The PDK used here is IHP SG13G2 with a modified .lib file: the timing, capacitance and power values were changed, while the .lef, .gds and wire RC files are unchanged. All results below are for the modified .lib, and differ from what the original PDK gives.

File: src/rtl/writeback_unit_if.sv
// Writeback stage bus: ALU result channel, load result channel,
// stall input and the register file write port with hazard status.
interface writeback_unit_if #(
  parameter int DEPTH = 4
);
  localparam int CW = $clog2(DEPTH) + 1;

  // ALU result channel
  logic          iALU_VALID;
  logic          oALU_READY;
  logic [4:0]    iALU_RD;
  logic [31:0]   iALU_OUT;

  // Load result channel
  logic          iLD_VALID;
  logic          oLD_READY;
  logic [4:0]    iLD_RD;
  logic [31:0]   iLD_DATA;
  logic [2:0]    iLD_FUNCT3;
  logic [1:0]    iLD_ADDR_LO;

  // Drain control and register file write port
  logic          iSTALL;
  logic          oDONE;
  logic [4:0]    oRD;
  logic [31:0]   oWB_DATA;
  logic [31:0]   oBUSY_MASK;
  logic [CW-1:0] oCOUNT;

  // Writeback unit side
  modport slave (
    input  iALU_VALID, iALU_RD, iALU_OUT,
    input  iLD_VALID, iLD_RD, iLD_DATA, iLD_FUNCT3, iLD_ADDR_LO,
    input  iSTALL,
    output oALU_READY, oLD_READY,
    output oDONE, oRD, oWB_DATA, oBUSY_MASK, oCOUNT
  );

  // Execute/load/hazard side
  modport master (
    output iALU_VALID, iALU_RD, iALU_OUT,
    output iLD_VALID, iLD_RD, iLD_DATA, iLD_FUNCT3, iLD_ADDR_LO,
    output iSTALL,
    input  oALU_READY, oLD_READY,
    input  oDONE, oRD, oWB_DATA, oBUSY_MASK, oCOUNT
  );
endinterface

File: src/rtl/writeback_unit.sv
// Writeback stage: accepts ALU and load results, aligns/extends load data,
// queues results in an in-order FIFO and drains one per cycle to the
// register file. Publishes a pending-write mask for hazard detection.
module writeback_unit #(
  parameter int DEPTH = 4
) (
  input logic             iCLK,
  input logic             iRST_N,
  writeback_unit_if.slave wb
);
  localparam int AW = (DEPTH > 1) ? $clog2(DEPTH) : 1;
  localparam int CW = AW + 1;

  // Entry storage; validity of a slot is derived from pointers and count
  logic [4:0]    rdMem   [DEPTH];
  logic [31:0]   dataMem [DEPTH];

  logic [AW-1:0] rdPtrReg, rdPtrNext;
  logic [AW-1:0] wrPtrReg, wrPtrNext;
  logic [CW-1:0] countReg, countNext;
  logic [AW-1:0] aluSlot;

  logic          ldReady, aluReady;
  logic          ldPush, aluPush, pop;
  logic          empty;
  logic          doneSig;

  logic [7:0]    ldByte;
  logic [15:0]   ldHalf;
  logic [31:0]   ldValue;

  logic [AW-1:0] entryOffs [DEPTH];
  logic          entryLive [DEPTH];
  logic [31:0]   entryMask [DEPTH];
  logic [31:0]   busyMask;

  // Readies come only from the registered count; the ALU keeps one slot
  // in reserve so a same-cycle load always fits.
  assign ldReady  = (countReg <= CW'(DEPTH - 1));
  assign aluReady = (countReg <= CW'(DEPTH - 2));

  // rd=0 results complete the handshake but are never stored
  assign ldPush  = wb.iLD_VALID  && ldReady  && (wb.iLD_RD  != 5'd0);
  assign aluPush = wb.iALU_VALID && aluReady && (wb.iALU_RD != 5'd0);

  assign empty   = (countReg == '0);
  assign doneSig = !empty && !wb.iSTALL;
  assign pop     = doneSig;

  // The load is enqueued ahead of the ALU result on simultaneous accepts
  assign aluSlot = ldPush ? (wrPtrReg + AW'(1)) : wrPtrReg;

  // Load extraction: select byte/halfword by address and extend per funct3
  always_comb begin
    ldByte  = wb.iLD_DATA[8*wb.iLD_ADDR_LO +: 8];
    ldHalf  = wb.iLD_ADDR_LO[1] ? wb.iLD_DATA[31:16] : wb.iLD_DATA[15:0];
    ldValue = wb.iLD_DATA;
    case (wb.iLD_FUNCT3)
      3'b000:  ldValue = {{24{ldByte[7]}}, ldByte};
      3'b001:  ldValue = {{16{ldHalf[15]}}, ldHalf};
      3'b100:  ldValue = {24'd0, ldByte};
      3'b101:  ldValue = {16'd0, ldHalf};
      default: ldValue = wb.iLD_DATA;
    endcase
  end

  // Next pointer/count: occupancy moves by pushes minus pop
  always_comb begin
    wrPtrNext = wrPtrReg + AW'(ldPush) + AW'(aluPush);
    rdPtrNext = rdPtrReg + AW'(pop);
    countNext = countReg + CW'(ldPush) + CW'(aluPush) - CW'(pop);
  end

  // Entry writes; stale contents are harmless since count gates validity
  always_ff @(posedge iCLK) begin
    if (ldPush) begin
      rdMem[wrPtrReg]   <= wb.iLD_RD;
      dataMem[wrPtrReg] <= ldValue;
    end
    if (aluPush) begin
      rdMem[aluSlot]    <= wb.iALU_RD;
      dataMem[aluSlot]  <= wb.iALU_OUT;
    end
  end

  // Pointer and occupancy registers; reset empties the queue
  always_ff @(posedge iCLK) begin
    if (!iRST_N) begin
      rdPtrReg <= '0;
      wrPtrReg <= '0;
      countReg <= '0;
    end else begin
      rdPtrReg <= rdPtrNext;
      wrPtrReg <= wrPtrNext;
      countReg <= countNext;
    end
  end

  // Per-slot liveness: a slot is live when its distance from the head
  // is below the occupancy.
  generate
    for (genvar gi = 0; gi < DEPTH; gi++) begin : gSlot
      assign entryOffs[gi] = AW'(gi) - rdPtrReg;
      assign entryLive[gi] = ({1'b0, entryOffs[gi]} < countReg);
      assign entryMask[gi] = entryLive[gi] ? (32'd1 << rdMem[gi]) : 32'd0;
    end
  endgenerate

  // Pending-write mask: OR of one-hot destinations of all live slots
  always_comb begin
    busyMask = 32'd0;
    for (int i = 0; i < DEPTH; i++) begin
      busyMask = busyMask | entryMask[i];
    end
    busyMask[0] = 1'b0;
  end

  assign wb.oLD_READY  = ldReady;
  assign wb.oALU_READY = aluReady;
  assign wb.oDONE      = doneSig;
  assign wb.oRD        = empty ? 5'd0  : rdMem[rdPtrReg];
  assign wb.oWB_DATA   = empty ? 32'd0 : dataMem[rdPtrReg];
  assign wb.oBUSY_MASK = busyMask;
  assign wb.oCOUNT     = countReg;
endmodule
File: src/flat_wrapper.sv
// flat-port wrapper written by rule: the top's interface ports become plain ports
module writeback_unit_flat 
#(
  parameter int DEPTH = 4
)
  (iCLK, iRST_N, wb_iALU_VALID, wb_iALU_RD, wb_iALU_OUT, wb_iLD_VALID, wb_iLD_RD, wb_iLD_DATA, wb_iLD_FUNCT3, wb_iLD_ADDR_LO, wb_iSTALL, wb_oALU_READY, wb_oLD_READY, wb_oDONE, wb_oRD, wb_oWB_DATA, wb_oBUSY_MASK, wb_oCOUNT);
  writeback_unit_if #(.DEPTH(DEPTH)) wb_i ();
  input logic iCLK;
  input logic iRST_N;
  input wire logic [$bits(wb_i.iALU_VALID)-1:0] wb_iALU_VALID;
  input wire logic [$bits(wb_i.iALU_RD)-1:0] wb_iALU_RD;
  input wire logic [$bits(wb_i.iALU_OUT)-1:0] wb_iALU_OUT;
  input wire logic [$bits(wb_i.iLD_VALID)-1:0] wb_iLD_VALID;
  input wire logic [$bits(wb_i.iLD_RD)-1:0] wb_iLD_RD;
  input wire logic [$bits(wb_i.iLD_DATA)-1:0] wb_iLD_DATA;
  input wire logic [$bits(wb_i.iLD_FUNCT3)-1:0] wb_iLD_FUNCT3;
  input wire logic [$bits(wb_i.iLD_ADDR_LO)-1:0] wb_iLD_ADDR_LO;
  input wire logic [$bits(wb_i.iSTALL)-1:0] wb_iSTALL;
  output wire logic [$bits(wb_i.oALU_READY)-1:0] wb_oALU_READY;
  output wire logic [$bits(wb_i.oLD_READY)-1:0] wb_oLD_READY;
  output wire logic [$bits(wb_i.oDONE)-1:0] wb_oDONE;
  output wire logic [$bits(wb_i.oRD)-1:0] wb_oRD;
  output wire logic [$bits(wb_i.oWB_DATA)-1:0] wb_oWB_DATA;
  output wire logic [$bits(wb_i.oBUSY_MASK)-1:0] wb_oBUSY_MASK;
  output wire logic [$bits(wb_i.oCOUNT)-1:0] wb_oCOUNT;
  assign wb_i.iALU_VALID = wb_iALU_VALID;
  assign wb_i.iALU_RD = wb_iALU_RD;
  assign wb_i.iALU_OUT = wb_iALU_OUT;
  assign wb_i.iLD_VALID = wb_iLD_VALID;
  assign wb_i.iLD_RD = wb_iLD_RD;
  assign wb_i.iLD_DATA = wb_iLD_DATA;
  assign wb_i.iLD_FUNCT3 = wb_iLD_FUNCT3;
  assign wb_i.iLD_ADDR_LO = wb_iLD_ADDR_LO;
  assign wb_i.iSTALL = wb_iSTALL;
  assign wb_oALU_READY = wb_i.oALU_READY;
  assign wb_oLD_READY = wb_i.oLD_READY;
  assign wb_oDONE = wb_i.oDONE;
  assign wb_oRD = wb_i.oRD;
  assign wb_oWB_DATA = wb_i.oWB_DATA;
  assign wb_oBUSY_MASK = wb_i.oBUSY_MASK;
  assign wb_oCOUNT = wb_i.oCOUNT;
  writeback_unit #(.DEPTH(DEPTH)) u_core (.iCLK(iCLK), .iRST_N(iRST_N), .wb(wb_i));
endmodule
File: config.mk
export PLATFORM = ihp-sg13g2
export DESIGN_NAME = writeback_unit_flat
export DESIGN_NICKNAME = d
export VERILOG_FILES = /design/src/rtl/writeback_unit_if.sv /design/src/rtl/writeback_unit.sv /design/src/flat_wrapper.sv
export SDC_FILE = /design/constraint.sdc
export NUM_CORES = 1
export LEC_CHECK = 0
export ABC_AREA = 0
export BUFFER_PORTS_ARGS = -buffer_cell sg13g2_buf_2
export CAP_MARGIN = 25
export CELL_PAD_IN_SITES_DETAIL_PLACEMENT = 1
export CELL_PAD_IN_SITES_GLOBAL_PLACEMENT = 1
export CORE_ASPECT_RATIO = 1.2
export CORE_MARGIN = 25
export CORE_UTILIZATION = 50
export DETAILED_ROUTE_END_ITERATION = 8
export LIB_FILES = /design/modified/sg13g2_stdcell_typ_1p20V_25C.lib
export PLACE_DENSITY = 0.95
export RECOVER_POWER = 25
export SLEW_MARGIN = 20
export SYNTH_ARGS = -nofsm -noshare
export SYNTH_HDL_FRONTEND = slang
export SYNTH_SLANG_ARGS = --single-unit
File: constraint.sdc
create_clock -name iCLK -period 4.88 [get_ports iCLK]
set_input_delay 0.976 -clock iCLK [delete_from_list [all_inputs] [get_ports iCLK]]
set_output_delay 0.976 -clock iCLK [all_outputs]
set_load 0.02 [all_outputs]
File: ihp-sg13g2_excerpts/config.mk
# Excerpt of ihp-sg13g2/config.mk
# A value set with ?= is a default, which the design's own settings replace.
export DONT_USE_CELLS += \
sg13g2_lgcp_1 \
sg13g2_sighold \
sg13g2_slgcp_1 \
sg13g2_dfrbp_2
export MIN_ROUTING_LAYER    ?= Metal2
export MAX_ROUTING_LAYER    ?= Metal5
File: ihp-sg13g2_excerpts/tech.lef
# Excerpt of ihp-sg13g2/lef/sg13g2_tech.lef
LAYER Metal2
  TYPE ROUTING ;
  DIRECTION VERTICAL ;
  PITCH 0.48 ;
  WIDTH 0.20 ;
END Metal2
LAYER Metal3
  TYPE ROUTING ;
  DIRECTION HORIZONTAL ;
  PITCH 0.42 ;
  WIDTH 0.20 ;
END Metal3
LAYER Metal4
  TYPE ROUTING ;
  DIRECTION VERTICAL ;
  PITCH 0.48 ;
  WIDTH 0.20 ;
END Metal4
LAYER Metal5
  TYPE ROUTING ;
  DIRECTION HORIZONTAL ;
  PITCH 0.42 ;
  WIDTH 0.20 ;
END Metal5
# Excerpt of ihp-sg13g2/lef/sg13g2_stdcell.lef
SITE CoreSite
  CLASS CORE ;
  SIZE 0.48 BY 3.78 ;
END CoreSite
File: ihp-sg13g2_excerpts/setRC.tcl
# Excerpt of ihp-sg13g2/setRC.tcl
# kohm/um and pF/um, for estimates until the routed wires are extracted.
set_layer_rc -layer Metal2 -resistance 2.53519E-03 -capacitance 1.69121E-04
set_layer_rc -layer Metal3 -resistance 1.54329E-03 -capacitance 1.82832E-04
set_layer_rc -layer Metal4 -resistance 6.31424E-04 -capacitance 1.66454E-04
set_layer_rc -layer Metal5 -resistance 6.84051E-04 -capacitance 8.57431E-05
set_wire_rc -signal -resistance 2.07259E-03 -capacitance 1.73072E-04
set_wire_rc -clock -resistance 2.48603E-03 -capacitance 1.44812E-04
File: ihp-sg13g2_excerpts/modified/cells.lib
/* modified .lib (not the original values) */
/* Excerpt of the modified library that the flow read. It holds, for a selection of cell families,
   the type with the most instances after synthesis of the first run. Some cells of the worst setup
   path after synthesis of the first run are included. Some of that path's arcs have their delay
   table, with only the index points near the path's slews and loads. Where several tables fit an
   arc's edges, the slowest sets its delay; tables that set no delay on this path are left out.
   Further tables are examples, with their first few index points only. Other cells, attributes and
   tables are omitted. */
/* /design/modified/sg13g2_stdcell_typ_1p20V_25C.lib (modified) */
library (sg13g2_stdcell_typ_1p20V_25C) {
  delay_model : table_lookup;
  capacitive_load_unit (1,pf);
  leakage_power_unit : "1pW";
  time_unit : "1ns";
  voltage_unit : "1V";
  nom_voltage : 1.2;
  power_lut_template (POWER_7x7ds1) {
    variable_1 : input_transition_time;
    variable_2 : total_output_net_capacitance;
  }
  lu_table_template (TIMING_DELAY_7x7ds1) {
    variable_1 : input_net_transition;
    variable_2 : total_output_net_capacitance;
  }
  power_lut_template (passive_POWER_7x1ds1) {
    variable_1 : input_transition_time;
  }
  cell (sg13g2_a221oi_1) {
    area : 14.5152;
    pin (Y) {
      direction : "output";
      function : "!((A1*A2)+(B1*B2)+C1)";
      max_capacitance : 0.3;
      timing () {
        related_pin : "B2";
        timing_sense : negative_unate;
        timing_type : combinational;
        when : "(A1 * !A2 * B1 * !C1)";
        cell_rise (TIMING_DELAY_7x7ds1) {
          index_1 ("0.0186, 0.0966, 0.174");
          index_2 ("0.001, 0.0234, 0.039");
          values ( \
            "0.182471, 0.52173, 0.75506", \
            "0.231654, 0.573903, 0.807799", \
            "0.267731, 0.61938, 0.85356" \
          );
        }
      }
    }
    pin (A1) {
      direction : "input";
      capacitance : 0.00293688;
      rise_capacitance : 0.00291184;
      fall_capacitance : 0.00296193;
    }
    pin (A2) {
      direction : "input";
      capacitance : 0.00297245;
      rise_capacitance : 0.00302025;
      fall_capacitance : 0.00292465;
    }
    pin (B1) {
      direction : "input";
      capacitance : 0.00289528;
      rise_capacitance : 0.00288705;
      fall_capacitance : 0.00290352;
    }
    pin (B2) {
      direction : "input";
      capacitance : 0.00299038;
      rise_capacitance : 0.0030544;
      fall_capacitance : 0.00292638;
    }
    pin (C1) {
      direction : "input";
      capacitance : 0.00282734;
      rise_capacitance : 0.00290404;
      fall_capacitance : 0.00275065;
    }
  }
  cell (sg13g2_a22oi_1) {
    area : 10.8486;
    cell_leakage_power : 151.363;
    pin (Y) {
      direction : "output";
      function : "!((A1*A2)+(B1*B2))";
      max_capacitance : 0.3;
    }
    pin (A1) {
      direction : "input";
      capacitance : 0.00307257;
      rise_capacitance : 0.00304976;
      fall_capacitance : 0.00309538;
    }
    pin (A2) {
      direction : "input";
      capacitance : 0.00306473;
      rise_capacitance : 0.00311559;
      fall_capacitance : 0.00301389;
    }
    pin (B1) {
      direction : "input";
      capacitance : 0.00300749;
      rise_capacitance : 0.0031433;
      fall_capacitance : 0.00287169;
    }
    pin (B2) {
      direction : "input";
      capacitance : 0.00298524;
      rise_capacitance : 0.003048;
      fall_capacitance : 0.00292248;
    }
  }
  cell (sg13g2_and2_1) {
    area : 9.072;
    cell_leakage_power : 158.251;
    pin (X) {
      direction : "output";
      function : "(A*B)";
      max_capacitance : 0.3;
      timing () {
        related_pin : "A";
        timing_sense : positive_unate;
        timing_type : combinational;
        cell_rise (TIMING_DELAY_7x7ds1) {
          index_1 ("0.0186, 0.0966");
          index_2 ("0.001, 0.0234, 0.039");
          values ( \
            "0.126628, 0.258007, 0.341479", \
            "0.188111, 0.321348, 0.404676" \
          );
        }
      }
    }
    pin (A) {
      direction : "input";
      capacitance : 0.00177979;
      rise_capacitance : 0.00178106;
      fall_capacitance : 0.00177852;
    }
    pin (B) {
      direction : "input";
      capacitance : 0.00177528;
      rise_capacitance : 0.00181265;
      fall_capacitance : 0.00173792;
    }
  }
  cell (sg13g2_buf_1) {
    area : 7.2576;
    cell_leakage_power : 111.42;
    pin (X) {
      direction : "output";
      function : "A";
      max_capacitance : 0.3;
      timing () {
        related_pin : "A";
        timing_sense : positive_unate;
        timing_type : combinational;
        cell_fall (TIMING_DELAY_7x7ds1) {
          index_1 ("0.0186, 0.0966");
          index_2 ("0.001, 0.0234, 0.039");
          values ( \
            "0.0790474, 0.161836, 0.214161", \
            "0.128222, 0.213204, 0.265628" \
          );
        }
      }
    }
    pin (A) {
      direction : "input";
      capacitance : 0.00176544;
      rise_capacitance : 0.00178833;
      fall_capacitance : 0.00174256;
    }
  }
  cell (sg13g2_dfrbpq_1) {
    area : 48.9888;
    cell_leakage_power : 857.667;
    pin (Q) {
      direction : "output";
      function : "IQ";
      max_capacitance : 0.3;
      timing () {
        related_pin : "CLK";
        timing_sense : non_unate;
        timing_type : rising_edge;
        cell_rise (TIMING_DELAY_7x7ds1) {
          index_1 ("0.0186, 0.0966, 0.174");
          index_2 ("0.001, 0.0234");
          values ( \
            "0.253225, 0.358921", \
            "0.31409, 0.420717", \
            "0.355674, 0.462105" \
          );
        }
      }
    }
    pin (CLK) {
      direction : "input";
      capacitance : 0.00218805;
      rise_capacitance : 0.00234579;
      fall_capacitance : 0.00200402;
      internal_power () {
        rise_power (passive_POWER_7x1ds1) {
          index_1 ("0.0186, 0.0966");
          values ( \
            "0.0138085, 0.0133256" \
          );
        }
      }
    }
    pin (D) {
      direction : "input";
      capacitance : 0.0011215;
      rise_capacitance : 0.00111353;
      fall_capacitance : 0.00112948;
    }
    pin (RESET_B) {
      direction : "input";
      capacitance : 0.00401846;
      rise_capacitance : 0.00402631;
      fall_capacitance : 0.00401192;
    }
    ff (IQ,IQN) {
      clear : "RESET_B'";
      clocked_on : "CLK";
      next_state : "D";
    }
  }
  cell (sg13g2_inv_1) {
    area : 5.4432;
    cell_leakage_power : 51.6626;
    pin (Y) {
      direction : "output";
      function : "!(A)";
      max_capacitance : 0.3;
    }
    pin (A) {
      direction : "input";
      capacitance : 0.00275275;
      rise_capacitance : 0.00280243;
      fall_capacitance : 0.00270308;
    }
  }
  cell (sg13g2_inv_2) {
    area : 7.2576;
    pin (Y) {
      direction : "output";
      function : "!(A)";
      max_capacitance : 0.6;
      timing () {
        related_pin : "A";
        timing_sense : negative_unate;
        timing_type : combinational;
        cell_fall (TIMING_DELAY_7x7ds1) {
          index_1 ("0.0186, 0.0966");
          index_2 ("0.001, 0.0468, 0.078");
          values ( \
            "0.0219746, 0.091017, 0.134818", \
            "0.043457, 0.148906, 0.196901" \
          );
        }
      }
    }
    pin (A) {
      direction : "input";
      capacitance : 0.00544788;
      rise_capacitance : 0.00554534;
      fall_capacitance : 0.00535042;
    }
  }
  cell (sg13g2_mux4_1) {
    area : 38.1024;
    cell_leakage_power : 525.422;
    pin (X) {
      direction : "output";
      function : "(A0*(!S0*!S1))+(A1*(S0*!S1))+(A2*(!S0*S1))+(A3*(S0*S1))";
      max_capacitance : 0.3;
      timing () {
        related_pin : "A0";
        timing_sense : positive_unate;
        timing_type : combinational;
        cell_rise (TIMING_DELAY_7x7ds1) {
          index_1 ("0.0186, 0.0966");
          index_2 ("0.001, 0.0234, 0.039");
          values ( \
            "0.182866, 0.288843, 0.348649", \
            "0.226693, 0.33285, 0.392679" \
          );
        }
      }
      internal_power () {
        related_pin : "S1";
        rise_power (POWER_7x7ds1) {
          index_1 ("0.0186, 0.0966, 0.174");
          index_2 ("0.001, 0.0234");
          values ( \
            "0.0114522, 0.0119129", \
            "0.011904, 0.0124621", \
            "0.0123228, 0.0127449" \
          );
        }
      }
    }
    pin (A0) {
      direction : "input";
      capacitance : 0.00283805;
      rise_capacitance : 0.0028824;
      fall_capacitance : 0.0027937;
    }
    pin (A1) {
      direction : "input";
      capacitance : 0.00281493;
      rise_capacitance : 0.00285656;
      fall_capacitance : 0.00277332;
    }
    pin (A2) {
      direction : "input";
      capacitance : 0.00283667;
      rise_capacitance : 0.00287926;
      fall_capacitance : 0.00279409;
    }
    pin (A3) {
      direction : "input";
      capacitance : 0.00289967;
      rise_capacitance : 0.00294106;
      fall_capacitance : 0.00285826;
    }
    pin (S0) {
      direction : "input";
      capacitance : 0.00841376;
      rise_capacitance : 0.0100273;
      fall_capacitance : 0.00680024;
    }
    pin (S1) {
      direction : "input";
      capacitance : 0.00511841;
      rise_capacitance : 0.00517477;
      fall_capacitance : 0.00506206;
    }
  }
  cell (sg13g2_nand2_1) {
    area : 7.2576;
    cell_leakage_power : 92.62;
    pin (Y) {
      direction : "output";
      function : "!(A*B)";
      max_capacitance : 0.3;
    }
    pin (A) {
      direction : "input";
      capacitance : 0.00213559;
      rise_capacitance : 0.00216645;
      fall_capacitance : 0.00210472;
    }
    pin (B) {
      direction : "input";
      capacitance : 0.00220381;
      rise_capacitance : 0.00229106;
      fall_capacitance : 0.00211655;
    }
  }
  cell (sg13g2_nand4_1) {
    area : 10.8864;
    pin (Y) {
      direction : "output";
      function : "!(A*B*C*D)";
      max_capacitance : 0.3;
      timing () {
        related_pin : "D";
        timing_sense : negative_unate;
        timing_type : combinational;
        cell_fall (TIMING_DELAY_7x7ds1) {
          index_1 ("0.0186, 0.0966");
          index_2 ("0.001, 0.0234");
          values ( \
            "0.100377, 0.315677", \
            "0.131641, 0.350882" \
          );
        }
      }
    }
    pin (A) {
      direction : "input";
      capacitance : 0.00212456;
      rise_capacitance : 0.00214783;
      fall_capacitance : 0.00210129;
    }
    pin (B) {
      direction : "input";
      capacitance : 0.00222765;
      rise_capacitance : 0.00229917;
      fall_capacitance : 0.00215613;
    }
    pin (C) {
      direction : "input";
      capacitance : 0.00224151;
      rise_capacitance : 0.00232243;
      fall_capacitance : 0.00216059;
    }
    pin (D) {
      direction : "input";
      capacitance : 0.00221951;
      rise_capacitance : 0.00230974;
      fall_capacitance : 0.00212929;
    }
  }
  cell (sg13g2_nor2_1) {
    area : 7.2576;
    cell_leakage_power : 72.9727;
    pin (Y) {
      direction : "output";
      function : "!(A+B)";
      max_capacitance : 0.3;
    }
    pin (A) {
      direction : "input";
      capacitance : 0.00294946;
      rise_capacitance : 0.00292181;
      fall_capacitance : 0.0029771;
    }
    pin (B) {
      direction : "input";
      capacitance : 0.00283149;
      rise_capacitance : 0.00290299;
      fall_capacitance : 0.00275998;
    }
  }
  cell (sg13g2_nor3_1) {
    area : 9.072;
    pin (Y) {
      direction : "output";
      function : "!(A+B+C)";
      max_capacitance : 0.3;
      timing () {
        related_pin : "C";
        timing_sense : negative_unate;
        timing_type : combinational;
        cell_rise (TIMING_DELAY_7x7ds1) {
          index_1 ("0.0186, 0.0966");
          index_2 ("0.001, 0.0234");
          values ( \
            "0.0857532, 0.399209", \
            "0.124688, 0.445099" \
          );
        }
      }
    }
    pin (A) {
      direction : "input";
      capacitance : 0.00292065;
      rise_capacitance : 0.00288103;
      fall_capacitance : 0.00296027;
    }
    pin (B) {
      direction : "input";
      capacitance : 0.00293159;
      rise_capacitance : 0.00292227;
      fall_capacitance : 0.00294092;
    }
    pin (C) {
      direction : "input";
      capacitance : 0.0028118;
      rise_capacitance : 0.00288689;
      fall_capacitance : 0.0027367;
    }
  }
  cell (sg13g2_o21ai_1) {
    area : 9.072;
    cell_leakage_power : 210.222;
    pin (Y) {
      direction : "output";
      function : "!((A1+A2)*B1)";
      max_capacitance : 0.3;
      timing () {
        related_pin : "A1";
        timing_sense : negative_unate;
        timing_type : combinational;
        cell_rise (TIMING_DELAY_7x7ds1) {
          index_1 ("0.0186, 0.0966");
          index_2 ("0.001, 0.0234, 0.039");
          values ( \
            "0.0741941, 0.248226, 0.367392", \
            "0.105837, 0.284196, 0.403676" \
          );
        }
      }
      internal_power () {
        related_pin : "B1";
        rise_power (POWER_7x7ds1) {
          index_1 ("0.0186, 0.0966, 0.174");
          index_2 ("0.001, 0.0234");
          values ( \
            "0.00193328, 0.00251954", \
            "0.0017582, 0.0022501", \
            "0.00192746, 0.00208497" \
          );
        }
      }
    }
    pin (A1) {
      direction : "input";
      capacitance : 0.00252866;
      rise_capacitance : 0.00259813;
      fall_capacitance : 0.00245919;
    }
    pin (A2) {
      direction : "input";
      capacitance : 0.00250545;
      rise_capacitance : 0.00264566;
      fall_capacitance : 0.00236525;
    }
    pin (B1) {
      direction : "input";
      capacitance : 0.00240722;
      rise_capacitance : 0.00247472;
      fall_capacitance : 0.00233973;
    }
  }
  cell (sg13g2_or2_1) {
    area : 9.072;
    cell_leakage_power : 90.767;
    pin (X) {
      direction : "output";
      function : "(A+B)";
      max_capacitance : 0.3;
    }
    pin (A) {
      direction : "input";
      capacitance : 0.00246875;
      rise_capacitance : 0.0024593;
      fall_capacitance : 0.00247819;
    }
    pin (B) {
      direction : "input";
      capacitance : 0.00229712;
      rise_capacitance : 0.00234896;
      fall_capacitance : 0.00224527;
    }
  }
  cell (sg13g2_or4_1) {
    area : 14.5152;
    pin (X) {
      direction : "output";
      function : "(A+B+C+D)";
      max_capacitance : 0.3;
      timing () {
        related_pin : "C";
        timing_sense : positive_unate;
        timing_type : combinational;
        cell_rise (TIMING_DELAY_7x7ds1) {
          index_1 ("0.0966, 0.174, 0.3294");
          index_2 ("0.001, 0.0234");
          values ( \
            "0.143877, 0.238699", \
            "0.180534, 0.277141", \
            "0.233303, 0.333981" \
          );
        }
      }
    }
    pin (A) {
      direction : "input";
      capacitance : 0.00258785;
      rise_capacitance : 0.00260102;
      fall_capacitance : 0.00257468;
    }
    pin (B) {
      direction : "input";
      capacitance : 0.00249715;
      rise_capacitance : 0.00253225;
      fall_capacitance : 0.00246206;
    }
    pin (C) {
      direction : "input";
      capacitance : 0.00246439;
      rise_capacitance : 0.00251537;
      fall_capacitance : 0.00241342;
    }
    pin (D) {
      direction : "input";
      capacitance : 0.00238229;
      rise_capacitance : 0.00248657;
      fall_capacitance : 0.00227801;
    }
  }
  cell (sg13g2_tiehi) {
    area : 7.2576;
    cell_leakage_power : 69.6793;
    pin (L_HI) {
      direction : "output";
      function : "1";
    }
  }
  cell (sg13g2_xnor2_1) {
    area : 14.5152;
    cell_leakage_power : 159.709;
    pin (Y) {
      direction : "output";
      function : "!(A^B)";
      max_capacitance : 0.3;
      timing () {
        related_pin : "A";
        timing_sense : non_unate;
        timing_type : combinational;
        cell_rise (TIMING_DELAY_7x7ds1) {
          index_1 ("0.0186, 0.0966, 0.174");
          index_2 ("0.001, 0.0234, 0.039");
          values ( \
            "0.055484, 0.190143, 0.281874", \
            "0.0835766, 0.222955, 0.315057", \
            "0.101028, 0.251294, 0.344192" \
          );
        }
      }
    }
    pin (A) {
      direction : "input";
      capacitance : 0.00449743;
      rise_capacitance : 0.00452398;
      fall_capacitance : 0.00447088;
    }
    pin (B) {
      direction : "input";
      capacitance : 0.00407065;
      rise_capacitance : 0.00408769;
      fall_capacitance : 0.00405361;
    }
  }
}
The following results are with the modified .lib, not the original.
* Use of the excerpt's cells after synthesis of the first run
** Instances and area
- o21ai_1 :: number 189, area 1714.6 um2
- dfrbpq_1 :: number 155, area 7593.3 um2
- nand2_1 :: number 125, area 907.2 um2
- inv_1 :: number 119, area 647.7 um2
- a22oi_1 :: number 112, area 1215.0 um2
- buf_1 :: number 71, area 515.3 um2
- nor2_1 :: number 70, area 508.0 um2
- mux4_1 :: number 37, area 1409.8 um2
- or2_1 :: number 28, area 254.0 um2
- nor3_1 :: number 23, area 208.7 um2
- and2_1 :: number 19, area 172.4 um2
- a221oi_1 :: number 17, area 246.8 um2
- nand4_1 :: number 9, area 98.0 um2
- or4_1 :: number 7, area 101.6 um2
- xnor2_1 :: number 5, area 72.6 um2
- inv_2 :: number 1, area 7.3 um2
- tiehi :: number 1, area 7.3 um2
- types not in the excerpt (22) :: number 297, area 3558.0 um2
- all cells :: number 1285, area 19237.5 um2

* Worst setup path after synthesis of the first run, arc by arc
No wires, ideal clock.
** Start of the path
- Path type :: reg-to-output
- Clock arrival at the launching flip-flop :: 0.0000 ns
** Arcs
- dfrbpq_1 :: arc CLK to Q, edge in and out rise to rise, slew at the input 0.0000 ns, load capacitance 0.0230 pF, cell delay 0.3424 ns, output arrival 0.3424 ns
- buf_4 :: arc A to X, edge in and out rise to rise, slew at the input 0.1646 ns, load capacitance 0.0284 pF, cell delay 0.2428 ns, output arrival 0.5851 ns
- inv_2 :: arc A to Y, edge in and out rise to fall, slew at the input 0.0765 ns, load capacitance 0.0141 pF, cell delay 0.0655 ns, output arrival 0.6506 ns
- a221oi_1 :: arc B2 to Y, edge in and out fall to rise, slew at the input 0.0473 ns, load capacitance 0.0052 pF, cell delay 0.2652 ns, output arrival 0.9158 ns
- or2_1 :: arc B to X, edge in and out rise to rise, slew at the input 0.2308 ns, load capacitance 0.0018 pF, cell delay 0.1694 ns, output arrival 1.0852 ns
- buf_1 :: arc A to X, edge in and out rise to rise, slew at the input 0.0377 ns, load capacitance 0.0115 pF, cell delay 0.1331 ns, output arrival 1.2183 ns
- nand4_1 :: arc D to Y, edge in and out rise to fall, slew at the input 0.0856 ns, load capacitance 0.0017 pF, cell delay 0.1345 ns, output arrival 1.3528 ns
- buf_1 :: arc A to X, edge in and out fall to fall, slew at the input 0.0835 ns, load capacitance 0.0098 pF, cell delay 0.1534 ns, output arrival 1.5062 ns
- nor3_1 :: arc C to Y, edge in and out fall to rise, slew at the input 0.0626 ns, load capacitance 0.0025 pF, cell delay 0.1292 ns, output arrival 1.6354 ns
- or4_1 :: arc C to X, edge in and out rise to rise, slew at the input 0.1269 ns, load capacitance 0.0200 pF, cell delay 0.2392 ns, output arrival 1.8746 ns
** At the end point
- Arrival :: 1.8746 ns
- Data required time :: 3.9040 ns
- Path slack :: 2.0294 ns

The following results are with the modified .lib, not the original.
==> results of run 1 <==
==> registers in the layout (all words and copies together), names as in the netlist <==
signal / cells
u_core.rdPtrReg: 2
u_core.rdMem: 20
u_core.dataMem: 128
u_core.wb.oCOUNT: 3
u_core.wrPtrReg: 2
==> kinds of logic (layout without fill, tap and decap cells) <==
| family | count (synthesis) | count (layout) |
|---|---|---|
| AND/OR/NAND/NOR | 431 | 431 |
| AO/OA/AOI/OAI | 363 | 363 |
| buffers and inverters | 268 | 447 |
| flip-flops | 155 | 155 |
| multiplexers | 60 | 60 |
| XOR/XNOR | 6 | 6 |
| other | 2 | 156 |
==> synth_stat cells (13+ instances only) <==
cell and instances:
sg13g2_a21o_1 18, sg13g2_a21oi_1 20, sg13g2_a221oi_1 17, sg13g2_a22oi_1 112, sg13g2_and2_1 19, sg13g2_buf_1 71
sg13g2_buf_2 37, sg13g2_buf_4 18, sg13g2_buf_8 22, sg13g2_dfrbpq_1 155, sg13g2_inv_1 119, sg13g2_mux2_1 23
sg13g2_mux4_1 37, sg13g2_nand2_1 125, sg13g2_nand2b_1 13, sg13g2_nand3_1 59, sg13g2_nor2_1 70, sg13g2_nor2b_1 51
sg13g2_nor3_1 23, sg13g2_o21ai_1 189, sg13g2_or2_1 28
==> worst max-delay path: stages, from the launching register on <==
cell and delay, ns:
sg13g2_dfrbpq_1 0.31, sg13g2_buf_1 0.20, sg13g2_buf_1 0.31, sg13g2_a221oi_1 0.51, sg13g2_nor2_1 0.26, sg13g2_nor3_1 0.51, sg13g2_a22oi_1 0.29, sg13g2_nand2_1 0.11
sg13g2_buf_2 0.18
==> routing by layer <==
metal / global-route usage / vias up / share of wire
Metal1: - / 5132 / -
Metal2: 0.374 / 5824 / 0.49
Metal3: 0.192 / 958 / 0.39
Metal4: 0.0218 / 5 / 0.12
Metal5: 0 / - / 0.00061
==> power by group through the flow <==
stage                     clock network, mW  registers, mW  logic [mW]
after floorplan                           0           3.28        1.54
after global placement                    0           3.41        1.88
after detailed placement                  0           3.45        1.97
after CTS                              2.07           3.46        2.07
after global routing                   2.14           3.50        2.25
final                                  2.08           3.47        2.10
==> cell type report <==
class,count,area share
clock buffers,54,0.0688
repair buffers,273,0.100
multi-input cells,860,0.414
flip-flops and latches,155,0.337
inverters,120,0.0291
tie cells,156,0.0503
==> metrics by stage <==
stage / cells / area (um^2) / utilization / power (mW)
final: 1618 / 22500 / 0.596 / 7.65
after global placement: 1564 / 21000 / 0.555 / 5.29
after global routing: 1618 / 22500 / 0.596 / 7.89
after CTS: 1618 / 22500 / 0.596 / 7.60
after floorplan: 1439 / 20400 / - / 4.82
after detailed placement: 1564 / 21000 / 0.555 / 5.42
==> how the worst max path moves through the flow <==
stage	to	slack, ns	start	cells past startpoint
after floorplan	wb_oBUSY_MASK[11]	2.03	u_core.wb.oCOUNT[1]	9
after global placement	u_core.dataMem[3][7]	1.14	wb_iALU_RD[2]	10
after detailed placement	u_core.dataMem[3][20]	0.94	wb_iALU_RD[1]	9
after CTS	wb_oWB_DATA[12]	0.63	u_core.wb.oCOUNT[0]	8
after global routing	wb_oBUSY_MASK[11]	0.39	u_core.rdPtrReg[1]	8
final	wb_oBUSY_MASK[8]	0.67	u_core.rdPtrReg[1]	8
==> impl_metrics.tcl, run 1 <==
set metrics [dict create \
    failed_checks "fanout limit" \
    final_setup_violation_count 0 \
    ioPinCount 159 \
    synth_simple_gate_area_frac 0.194 \
    synth.largest_area_cell "sg13g2_dfrbpq_1" \
    metal2Wirelength_um 31800 \
    path_clk_slew_ns 0.04 \
    cts.path.max_buffers 3 \
    fin_setup_tns_ns 0 \
    number_of_hold_violations_in_the_final_report 0 \
    reg2regPathDepth 9 \
    holdBufCountCts 0 \
    tritoncts.num_buffers 49 \
    proportion_of_layout_cells_with_a_drive_suffix_above_1 0.139 \
    worstHoldPathCells 2 \
    dpl_worst_slack_ns 0.936 \
    clkLatencyLatePin_ns 0.56 \
    cp.required_ns 3.90 \
    register_area_mm2 0.00759 \
    postSynthAreaPerCell_um2 15.0 \
    nFillCells 2640 \
    multi_input_area_mm2 0.00933 \
    yosys-mux-area-fraction 0.0950 \
    synthToLayoutAreaGrowth_pct 17.0 \
    drv_fanout 1 \
    dr_total_vias 11900 \
    cts_tree "built" \
    r2r_start "u_core.wb.oCOUNT[0]" \
    maximum_number_of_pins_on_one_net_before_global_route_repair 17 \
    initialDrtViolationCount 1326 \
    min_period_over_period 0.862 \
    number_of_warnings_printed_during_yosys_synthesis 1 \
    drt-total-wl_um 65300 \
    tap_cell_instance_count 0 \
    cts_num_sinks 155 \
    rsz_0062_raised_after_global_routing "no" \
    combinationalPowerShare 0.275 \
    postSynthCellCount 1285 \
    first_pass_iters 5 \
    grt_pass1_wl_um 95200 \
    dieHeight_um 265 \
    timing.hold.worst_endpoint "u_core.dataMem[3][12]" \
    arrival_ns 3.23 \
    cellPowerDensity_mw_per_mm2 340 \
    number_of_antenna_violations_at_the_first_check_in_global_routing 0 \
    ctsRootBufferMaster "sg13g2_buf_8" \
    ctsHtreeMaxLevel 5 \
    synth_compound_gate_area_share 0.192 \
    cp-start-kind "register" \
    floorplan.core_area_mm2 0.0378 \
    final_max_slew_viols 0 \
    post_synth_xor_area_fraction 0.00453 \
    slew-limit-headroom 0.617 \
    global_route.overflow_total 0 \
    nets 1699 \
    power_switching_share 0.241 \
    synthTopCellsByArea "sg13g2_dfrbpq_1, sg13g2_o21ai_1, sg13g2_mux4_1" \
    post_cts_resize_count 0 \
    switchingPower_mw 1.84 \
    metal3RoutedLength_um 25500 \
    number_of_global_route_vias_before_repair 11700 \
    routed_wire_length_per_instance_um 40.4 \
    initial_utilization 0.509 \
    mostFrequentLayoutCells "sg13g2_o21ai_1, sg13g2_buf_2, sg13g2_dfrbpq_1, sg13g2_tiehi, sg13g2_nand2_1" \
    holdCritStartpoint "u_core.dataMem[3][12]" \
    metal4RoutedLength_um 7940 \
    dieWidth_um 229 \
    worstSetupEndpointType "output port" \
    peakVddDrop_uv 4420 \
    r2r_end "u_core.dataMem[2][27]" \
    diodes 0 \
    post-synth-top-area-fraction 0.395 \
    cts_setup_buffers 0 \
    finalWorstPathRequiredPeriod_ns 4.21 \
    timing_worst_slew_pin_value_ns 0.961 \
    fp-row-count 56 \
    finalWeightedCongestion 0.569 \
    final_critical_path_setup_slack_ns 0.672 \
    post-route-drc-count 0 \
    max_cap_viol_count 0 \
    clock_power_share 0.272 \
    run_status "complete, but fails checks" \
    r2r_setup_slack_ns 0.75 \
    cellInternalPower_mw 5.81 \
    timing.fmax_mhz 238 \
    ant_nets 0 \
    hold_path.class "reg -> reg" \
    postSynthRegisterBits 155 \
    dp.final_hpwl_um 46100 \
    power_leakage_nw 1090 \
    synth.yosys.seq_area_share 0.395 \
    postSynth.topFlopCell "sg13g2_dfrbpq_1" \
    fin_worst_skew_ns 0.0112 \
    holdWs_ns 0.457 \
    yosys.cell_types.count 39 \
    largest_family_of_logic_cells_by_synthesized_area "simple AND/OR/NAND/NOR gates" \
    via_per_inst 7.37 \
    port_buffers 157 \
    seq_power_share 0.453 \
    layout_commonest_cell "sg13g2_o21ai_1" \
    critical_path_peak_fanout 8 \
    crit_type "reg -> out" \
    mappedNetlistArea_mm2 0.0192 \
    gr-usage-all-layers 0.141 \
    die_area_mm2 0.0607 \
]
(Power assumes the default switching activity.)
==> inputs of run 2 (changes only) <==
--- a/config.mk
+++ b/config.mk
@@ -10,12 +10,11 @@
 export CAP_MARGIN = 25
 export CELL_PAD_IN_SITES_DETAIL_PLACEMENT = 1
 export CELL_PAD_IN_SITES_GLOBAL_PLACEMENT = 1
-export CORE_ASPECT_RATIO = 1.2
 export CORE_MARGIN = 25
-export CORE_UTILIZATION = 50
+export CORE_UTILIZATION = 47
 export DETAILED_ROUTE_END_ITERATION = 8
 export LIB_FILES = /design/modified/sg13g2_stdcell_typ_1p20V_25C.lib
-export PLACE_DENSITY = 0.95
+export PLACE_DENSITY = 0.94
 export RECOVER_POWER = 25
 export SLEW_MARGIN = 20
 export SYNTH_ARGS = -nofsm -noshare
==> constraint.sdc (replaced) <==
create_clock -name iCLK -period 3.97 [get_ports iCLK]
set_input_delay 0.794 -clock iCLK [delete_from_list [all_inputs] [get_ports iCLK]]
set_output_delay 0.794 -clock iCLK [all_outputs]
set_load 0.02 [all_outputs]
The following results are with the modified .lib, not the original.
==> run 2 against run 1 <==
Effect of this change:
- the run still ends with fanout limit unresolved
- worst hold slack got worse by 0.011 ns
- worst setup slack got worse by 0.44 ns
- register-to-register slack got worse by 0.37 ns
==> impl_metrics.tcl, run 2 (same netlist as run 1, synthesis figures left out) <==
set metrics [dict create \
    hold_path.class "reg -> reg" \
    floorplan.core_area_mm2 0.0404 \
    tritoncts.num_buffers 49 \
    ctsHtreeMaxLevel 5 \
    metal2Wirelength_um 31500 \
    reg2regPathDepth 9 \
    ant_nets 0 \
    r2r_setup_slack_ns 0.38 \
    initialDrtViolationCount 1205 \
    ctsRootBufferMaster "sg13g2_buf_8" \
    global_route.overflow_total 0 \
    critPathSlowestCell "sg13g2_nor3_1" \
    number_of_hold_violations_in_the_final_report 0 \
    run_status "complete, but fails checks" \
    worstHoldPathCells 2 \
    layout_commonest_cell "sg13g2_o21ai_1" \
    final_setup_violation_count 0 \
    via_per_inst 7.14 \
    largest_reg_flops 128 \
    arrival_ns 2.94 \
    metal3RoutedLength_um 25000 \
    number_of_antenna_violations_at_the_first_check_in_global_routing 0 \
    r2r_start "u_core.wb.oCOUNT[2]" \
    routed_wire_length_per_instance_um 38.5 \
    timing.fmax_mhz 268 \
    final_max_slew_viols 0 \
    initial_utilization 0.476 \
    dieWidth_um 252 \
    critical_path.max_stage_delay_ns 0.47 \
    cts.path.max_buffers 3 \
    nets 1707 \
    finalWorstPathRequiredPeriod_ns 3.74 \
    grt_pass1_wl_um 92000 \
    ioPinCount 159 \
    crit_type "reg -> out" \
    cp-start-kind "register" \
    dieHeight_um 252 \
    cts_tree "built" \
    power_leakage_nw 1280 \
    register_area_mm2 0.00759 \
    maximum_number_of_pins_on_one_net_before_global_route_repair 17 \
    clkLatencyLatePin_ns 0.55 \
    drt-total-wl_um 62700 \
    proportion_of_layout_cells_with_a_drive_suffix_above_1 0.143 \
    critical_path_peak_fanout 8 \
    diodes 0 \
    synthToLayoutAreaGrowth_pct 17.5 \
    crit_path_cell_trace "buf_1 > nand2_1 > a221oi_1 > nor2_2 > nor3_1 > a22oi_1 > nand3_1 > buf_2" \
    fin_worst_skew_ns 0.00833 \
    count_of_placed_standard_cells_in_the_final_layout_fillers_left_out 1626 \
    drv_fanout 1 \
    number_of_global_route_vias_before_repair 11400 \
    timing.hold.worst_endpoint "u_core.dataMem[1][10]" \
    dr_total_vias 11600 \
    timing_worst_slew_pin_value_ns 0.835 \
    finalWeightedCongestion 0.564 \
    cts_num_sinks 155 \
    path_clk_slew_ns 0.04 \
    port_buffers 157 \
    max_cap_viol_count 0 \
    placed_cells_incl_taps 1566 \
    mostFrequentLayoutCells "sg13g2_o21ai_1, sg13g2_buf_2, sg13g2_dfrbpq_1, sg13g2_tiehi, sg13g2_nand2_1" \
    fin_setup_tns_ns 0 \
    peakVddDrop_uv 6120 \
    nFillCells 2833 \
    multi_input_area_mm2 0.00935 \
    holdBufCountCts 0 \
    cellPowerDensity_mw_per_mm2 412 \
    min_period_over_period 0.941 \
    r2r_end "u_core.dataMem[2][12]" \
    gr-usage-all-layers 0.126 \
    fp-row-count 53 \
    holdCritStartpoint "u_core.dataMem[1][10]" \
    tap_cell_instance_count 0 \
    dp.final_hpwl_um 45400 \
    first_pass_iters 5 \
    cp.required_ns 3.18 \
    failed_checks "fanout limit" \
    rsz_0062_raised_after_global_routing "yes" \
    slew-limit-headroom 0.667 \
    die_area_mm2 0.0637 \
    worstSetupEndpointType "output port" \
    top_register_by_number_of_flip_flops "u_core.dataMem" \
    metal4RoutedLength_um 6100 \
    post-route-drc-count 0 \
    power_mw 9.32 \
]
==> run 2: critical path: cells and delay by family (launching register included) <==
kind	cells	cell delay, ns
AO/OA/AOI/OAI	2	0.59
buffers and inverters	2	0.42
flip-flops	1	0.41
AND/OR/NAND/NOR	4	0.96
==> run 2: repair_timing <==
| item | CTS | global route |
|---|---|---|
| setup endpoints to repair | 0 | 39 |
| gates resized for setup | 0 | 6 |
| setup buffers | 0 | 6 |
==> run 2: per-layer routing <==
metal,vias up,part of all wire,track usage
Metal2,5635,0.50,0.329
Metal5,-,0.0021,0
Metal1,5133,-,-
Metal3,825,0.40,0.176
Metal4,13,0.097,0.0146
==> run 2: metrics by stage <==
| stage | util | area (um^2) | worst slack, ns | hold WS [ns] |
|---|---|---|---|---|
| after floorplan | - | 20400 | 1.30 | 0.394 |
| after global placement | 0.520 | 21000 | 0.661 | 0.412 |
| after detailed placement | 0.520 | 21000 | 0.434 | 0.424 |
| after CTS | 0.559 | 22600 | 0.0620 | 0.444 |
| after global routing | 0.560 | 22600 | -0.00465 | 0.474 |
| final | 0.560 | 22600 | 0.233 | 0.447 |
==> run 2: how the worst max path moves through the flow <==
| stage | from | to | slack, ns |
|---|---|---|---|
| floorplan | u_core.wb.oCOUNT[1] | wb_oBUSY_MASK[11] | 1.30 |
| global placement | wb_iLD_RD[2] | u_core.dataMem[2][25] | 0.66 |
| detailed placement | wb_iLD_RD[3] | u_core.dataMem[2][12] | 0.43 |
| CTS | u_core.rdPtrReg[1] | wb_oWB_DATA[6] | 0.06 |
| global route | u_core.rdPtrReg[1] | wb_oBUSY_MASK[22] | -0.005 |
| finish | u_core.rdPtrReg[1] | wb_oBUSY_MASK[22] | 0.23 |
==> run 2: report_power, final <==
part,internal [mW],switching (mW)
registers,3.87,0.352
logic,1.24,1.32
clock network,2.04,0.500
==> run 2: area by class of cell <==
class / instances / share of cell area
Inverter: 120 / 0.0290
Sequential cell: 155 / 0.336
Clock buffer: 54 / 0.0685
Tie cell: 156 / 0.0501
Timing Repair Buffer: 281 / 0.103
Multi-Input combinational cell: 860 / 0.413
==> inputs of run 3 (changes only) <==
--- a/config.mk
+++ b/config.mk
@@ -12,6 +12,7 @@
 export CELL_PAD_IN_SITES_GLOBAL_PLACEMENT = 1
 export CORE_MARGIN = 25
 export CORE_UTILIZATION = 47
+export CTS_BUF_LIST = sg13g2_buf_4 sg13g2_buf_8
 export DETAILED_ROUTE_END_ITERATION = 8
 export LIB_FILES = /design/modified/sg13g2_stdcell_typ_1p20V_25C.lib
 export PLACE_DENSITY = 0.94
The following results are with the modified .lib, not the original.
==> run 3 against run 2 <==
Effect of this change:
- the flow still finishes with violations (fanout limit)
- via count is 1.3% lower
- utilization is 0.97 points lower
- cell area is 1.7% lower
- non-clock buffer count stayed put
- clock skew is 0.0030 ns higher
- wire length is 3.0% lower
- clock power is 22% lower
==> impl_metrics.tcl, run 3 (same netlist as run 1, synthesis figures left out) <==
set metrics [dict create \
    metal2Wirelength_um 30100 \
    ctsRootBufferMaster "sg13g2_buf_8" \
    power_leakage_nw 1290 \
    drv_fanout 1 \
    gr-usage-all-layers 0.123 \
    tap_cell_instance_count 0 \
    power_mw 8.71 \
    final_setup_violation_count 0 \
    metal4RoutedLength_um 5910 \
    initial_utilization 0.476 \
    timing_worst_slew_pin_value_ns 0.872 \
    worstHoldPathCells 2 \
    worstSetupEndpointType "output port" \
    cp.required_ns 3.18 \
    failed_checks "fanout limit" \
    metal3RoutedLength_um 24700 \
    timing.hold.worst_endpoint "u_core.dataMem[3][23]" \
    tritoncts.num_buffers 49 \
    peakVddDrop_uv 4420 \
    via_per_inst 7.04 \
    proportion_of_layout_cells_with_a_drive_suffix_above_1 0.138 \
    mostFrequentLayoutCells "sg13g2_o21ai_1, sg13g2_buf_2, sg13g2_dfrbpq_1, sg13g2_tiehi, sg13g2_nand2_1" \
    finalWorstPathRequiredPeriod_ns 3.70 \
    nFillCells 2913 \
    dr_total_vias 11500 \
    r2r_start "u_core.wb.oCOUNT[2]" \
    fin_worst_skew_ns 0.0113 \
    r2r_end "u_core.dataMem[2][12]" \
    ioPinCount 159 \
    min_period_over_period 0.932 \
    routed_wire_length_per_instance_um 37.4 \
    fin_setup_tns_ns 0 \
    first_pass_iters 5 \
    max_cap_viol_count 0 \
    dp.final_hpwl_um 45400 \
    dieWidth_um 252 \
    global_route.overflow_total 0 \
    critical_path_peak_fanout 7 \
    holdBufCountCts 0 \
    number_of_hold_violations_in_the_final_report 0 \
    layout_commonest_cell "sg13g2_o21ai_1" \
    diodes 0 \
    arrival_ns 2.90 \
    post-route-drc-count 0 \
    grt_pass1_wl_um 90100 \
    placed_cells_incl_taps 1566 \
    maximum_number_of_pins_on_one_net_before_global_route_repair 17 \
    count_of_placed_standard_cells_in_the_final_layout_fillers_left_out 1626 \
    floorplan.core_area_mm2 0.0404 \
    number_of_global_route_vias_before_repair 11300 \
    path_clk_slew_ns 0.04 \
    slew-limit-headroom 0.652 \
    fp-row-count 53 \
    cp-start-kind "register" \
    hold_path.class "reg -> reg" \
    cellPowerDensity_mw_per_mm2 392 \
    finalWeightedCongestion 0.564 \
    clkLatencyLatePin_ns 0.48 \
    port_buffers 157 \
    final_core_util 0.550 \
    cts.path.max_buffers 3 \
    r2r_setup_slack_ns 0.57 \
    cts_tree "built" \
    dieHeight_um 252 \
    number_of_antenna_violations_at_the_first_check_in_global_routing 0 \
    ant_nets 0 \
    nets 1707 \
    crit_type "reg -> out" \
    cts_num_sinks 155 \
    die_area_mm2 0.0637 \
    run_status "complete, but fails checks" \
    final_max_slew_viols 0 \
    ctsHtreeMaxLevel 5 \
    holdCritStartpoint "u_core.dataMem[3][23]" \
    initialDrtViolationCount 1236 \
    drt-total-wl_um 60800 \
    synthToLayoutAreaGrowth_pct 15.5 \
    largest_reg_flops 128 \
    timing.fmax_mhz 270 \
    rsz_0062_raised_after_global_routing "no" \
    reg2regPathDepth 9 \
    top_register_by_number_of_flip_flops "u_core.dataMem" \
]
==> run 3: cell types whose count changed in the layout (fill, tap and decap cells not counted), sizes merged <==
cell,before,now
buf,335,330
inv,120,125
==> run 3: what timing repair did <==
action	CTS	global route
resized for setup	0	2
setup buffers	0	6
setup endpoints to repair	0	14
==> run 3: routing by layer <==
layer,track usage,part of all wire
Metal5,0,0.0010
Metal3,0.174,0.41
Metal2,0.322,0.50
Metal4,0.0107,0.097
==> run 3: worst max-delay path, cell delays in order, from the launching register on <==
cell and delay, ns:
sg13g2_dfrbpq_1 0.36, sg13g2_buf_1 0.26, sg13g2_nand2_1 0.12, sg13g2_a221oi_1 0.36, sg13g2_nor2_2 0.25, sg13g2_nor3_1 0.50, sg13g2_a22oi_1 0.23, sg13g2_nand2_1 0.14
sg13g2_buf_2 0.20
==> run 3: metrics by stage <==
stage               hold slack, ns  setup slack [ns]  area (um^2)
global placement             0.412             0.661        21000
floorplan                    0.394              1.30        20400
finish                       0.446             0.272        22200
global route                 0.471            0.0214        22200
detailed placement           0.424             0.434        21000
CTS                          0.437             0.179        22200
==> run 3: cell type report <==
type | count | area [um^2] | area share
clock buffers | 49 | 1160 | 0.0520
inverters | 120 | 655 | 0.0295
clock inverters | 5 | 27.2 | 0.00122
multi-input cells | 860 | 9330 | 0.420
flip-flops and latches | 155 | 7590 | 0.342
tie cells | 156 | 1130 | 0.0510
repair buffers | 281 | 2320 | 0.105
==> run 3: worst max-delay path by stage <==
stage               cells past startpoint  slack [ns]                start               endpoint
floorplan                               9        1.30  u_core.wb.oCOUNT[1]      wb_oBUSY_MASK[11]
global placement                        9        0.66         wb_iLD_RD[2]  u_core.dataMem[2][25]
detailed placement                      9        0.43         wb_iLD_RD[3]  u_core.dataMem[2][12]
CTS                                     5        0.18   u_core.rdPtrReg[1]         wb_oWB_DATA[6]
global route                            8        0.02   u_core.rdPtrReg[1]      wb_oBUSY_MASK[18]
finish                                  8        0.27  u_core.wb.oCOUNT[0]       wb_oBUSY_MASK[2]
==> run 3: power breakdown <==
group,switching (mW),internal [mW]
sequential,0.342,3.87
combinational,1.29,1.24
clock,0.462,1.51
total,2.10,6.61
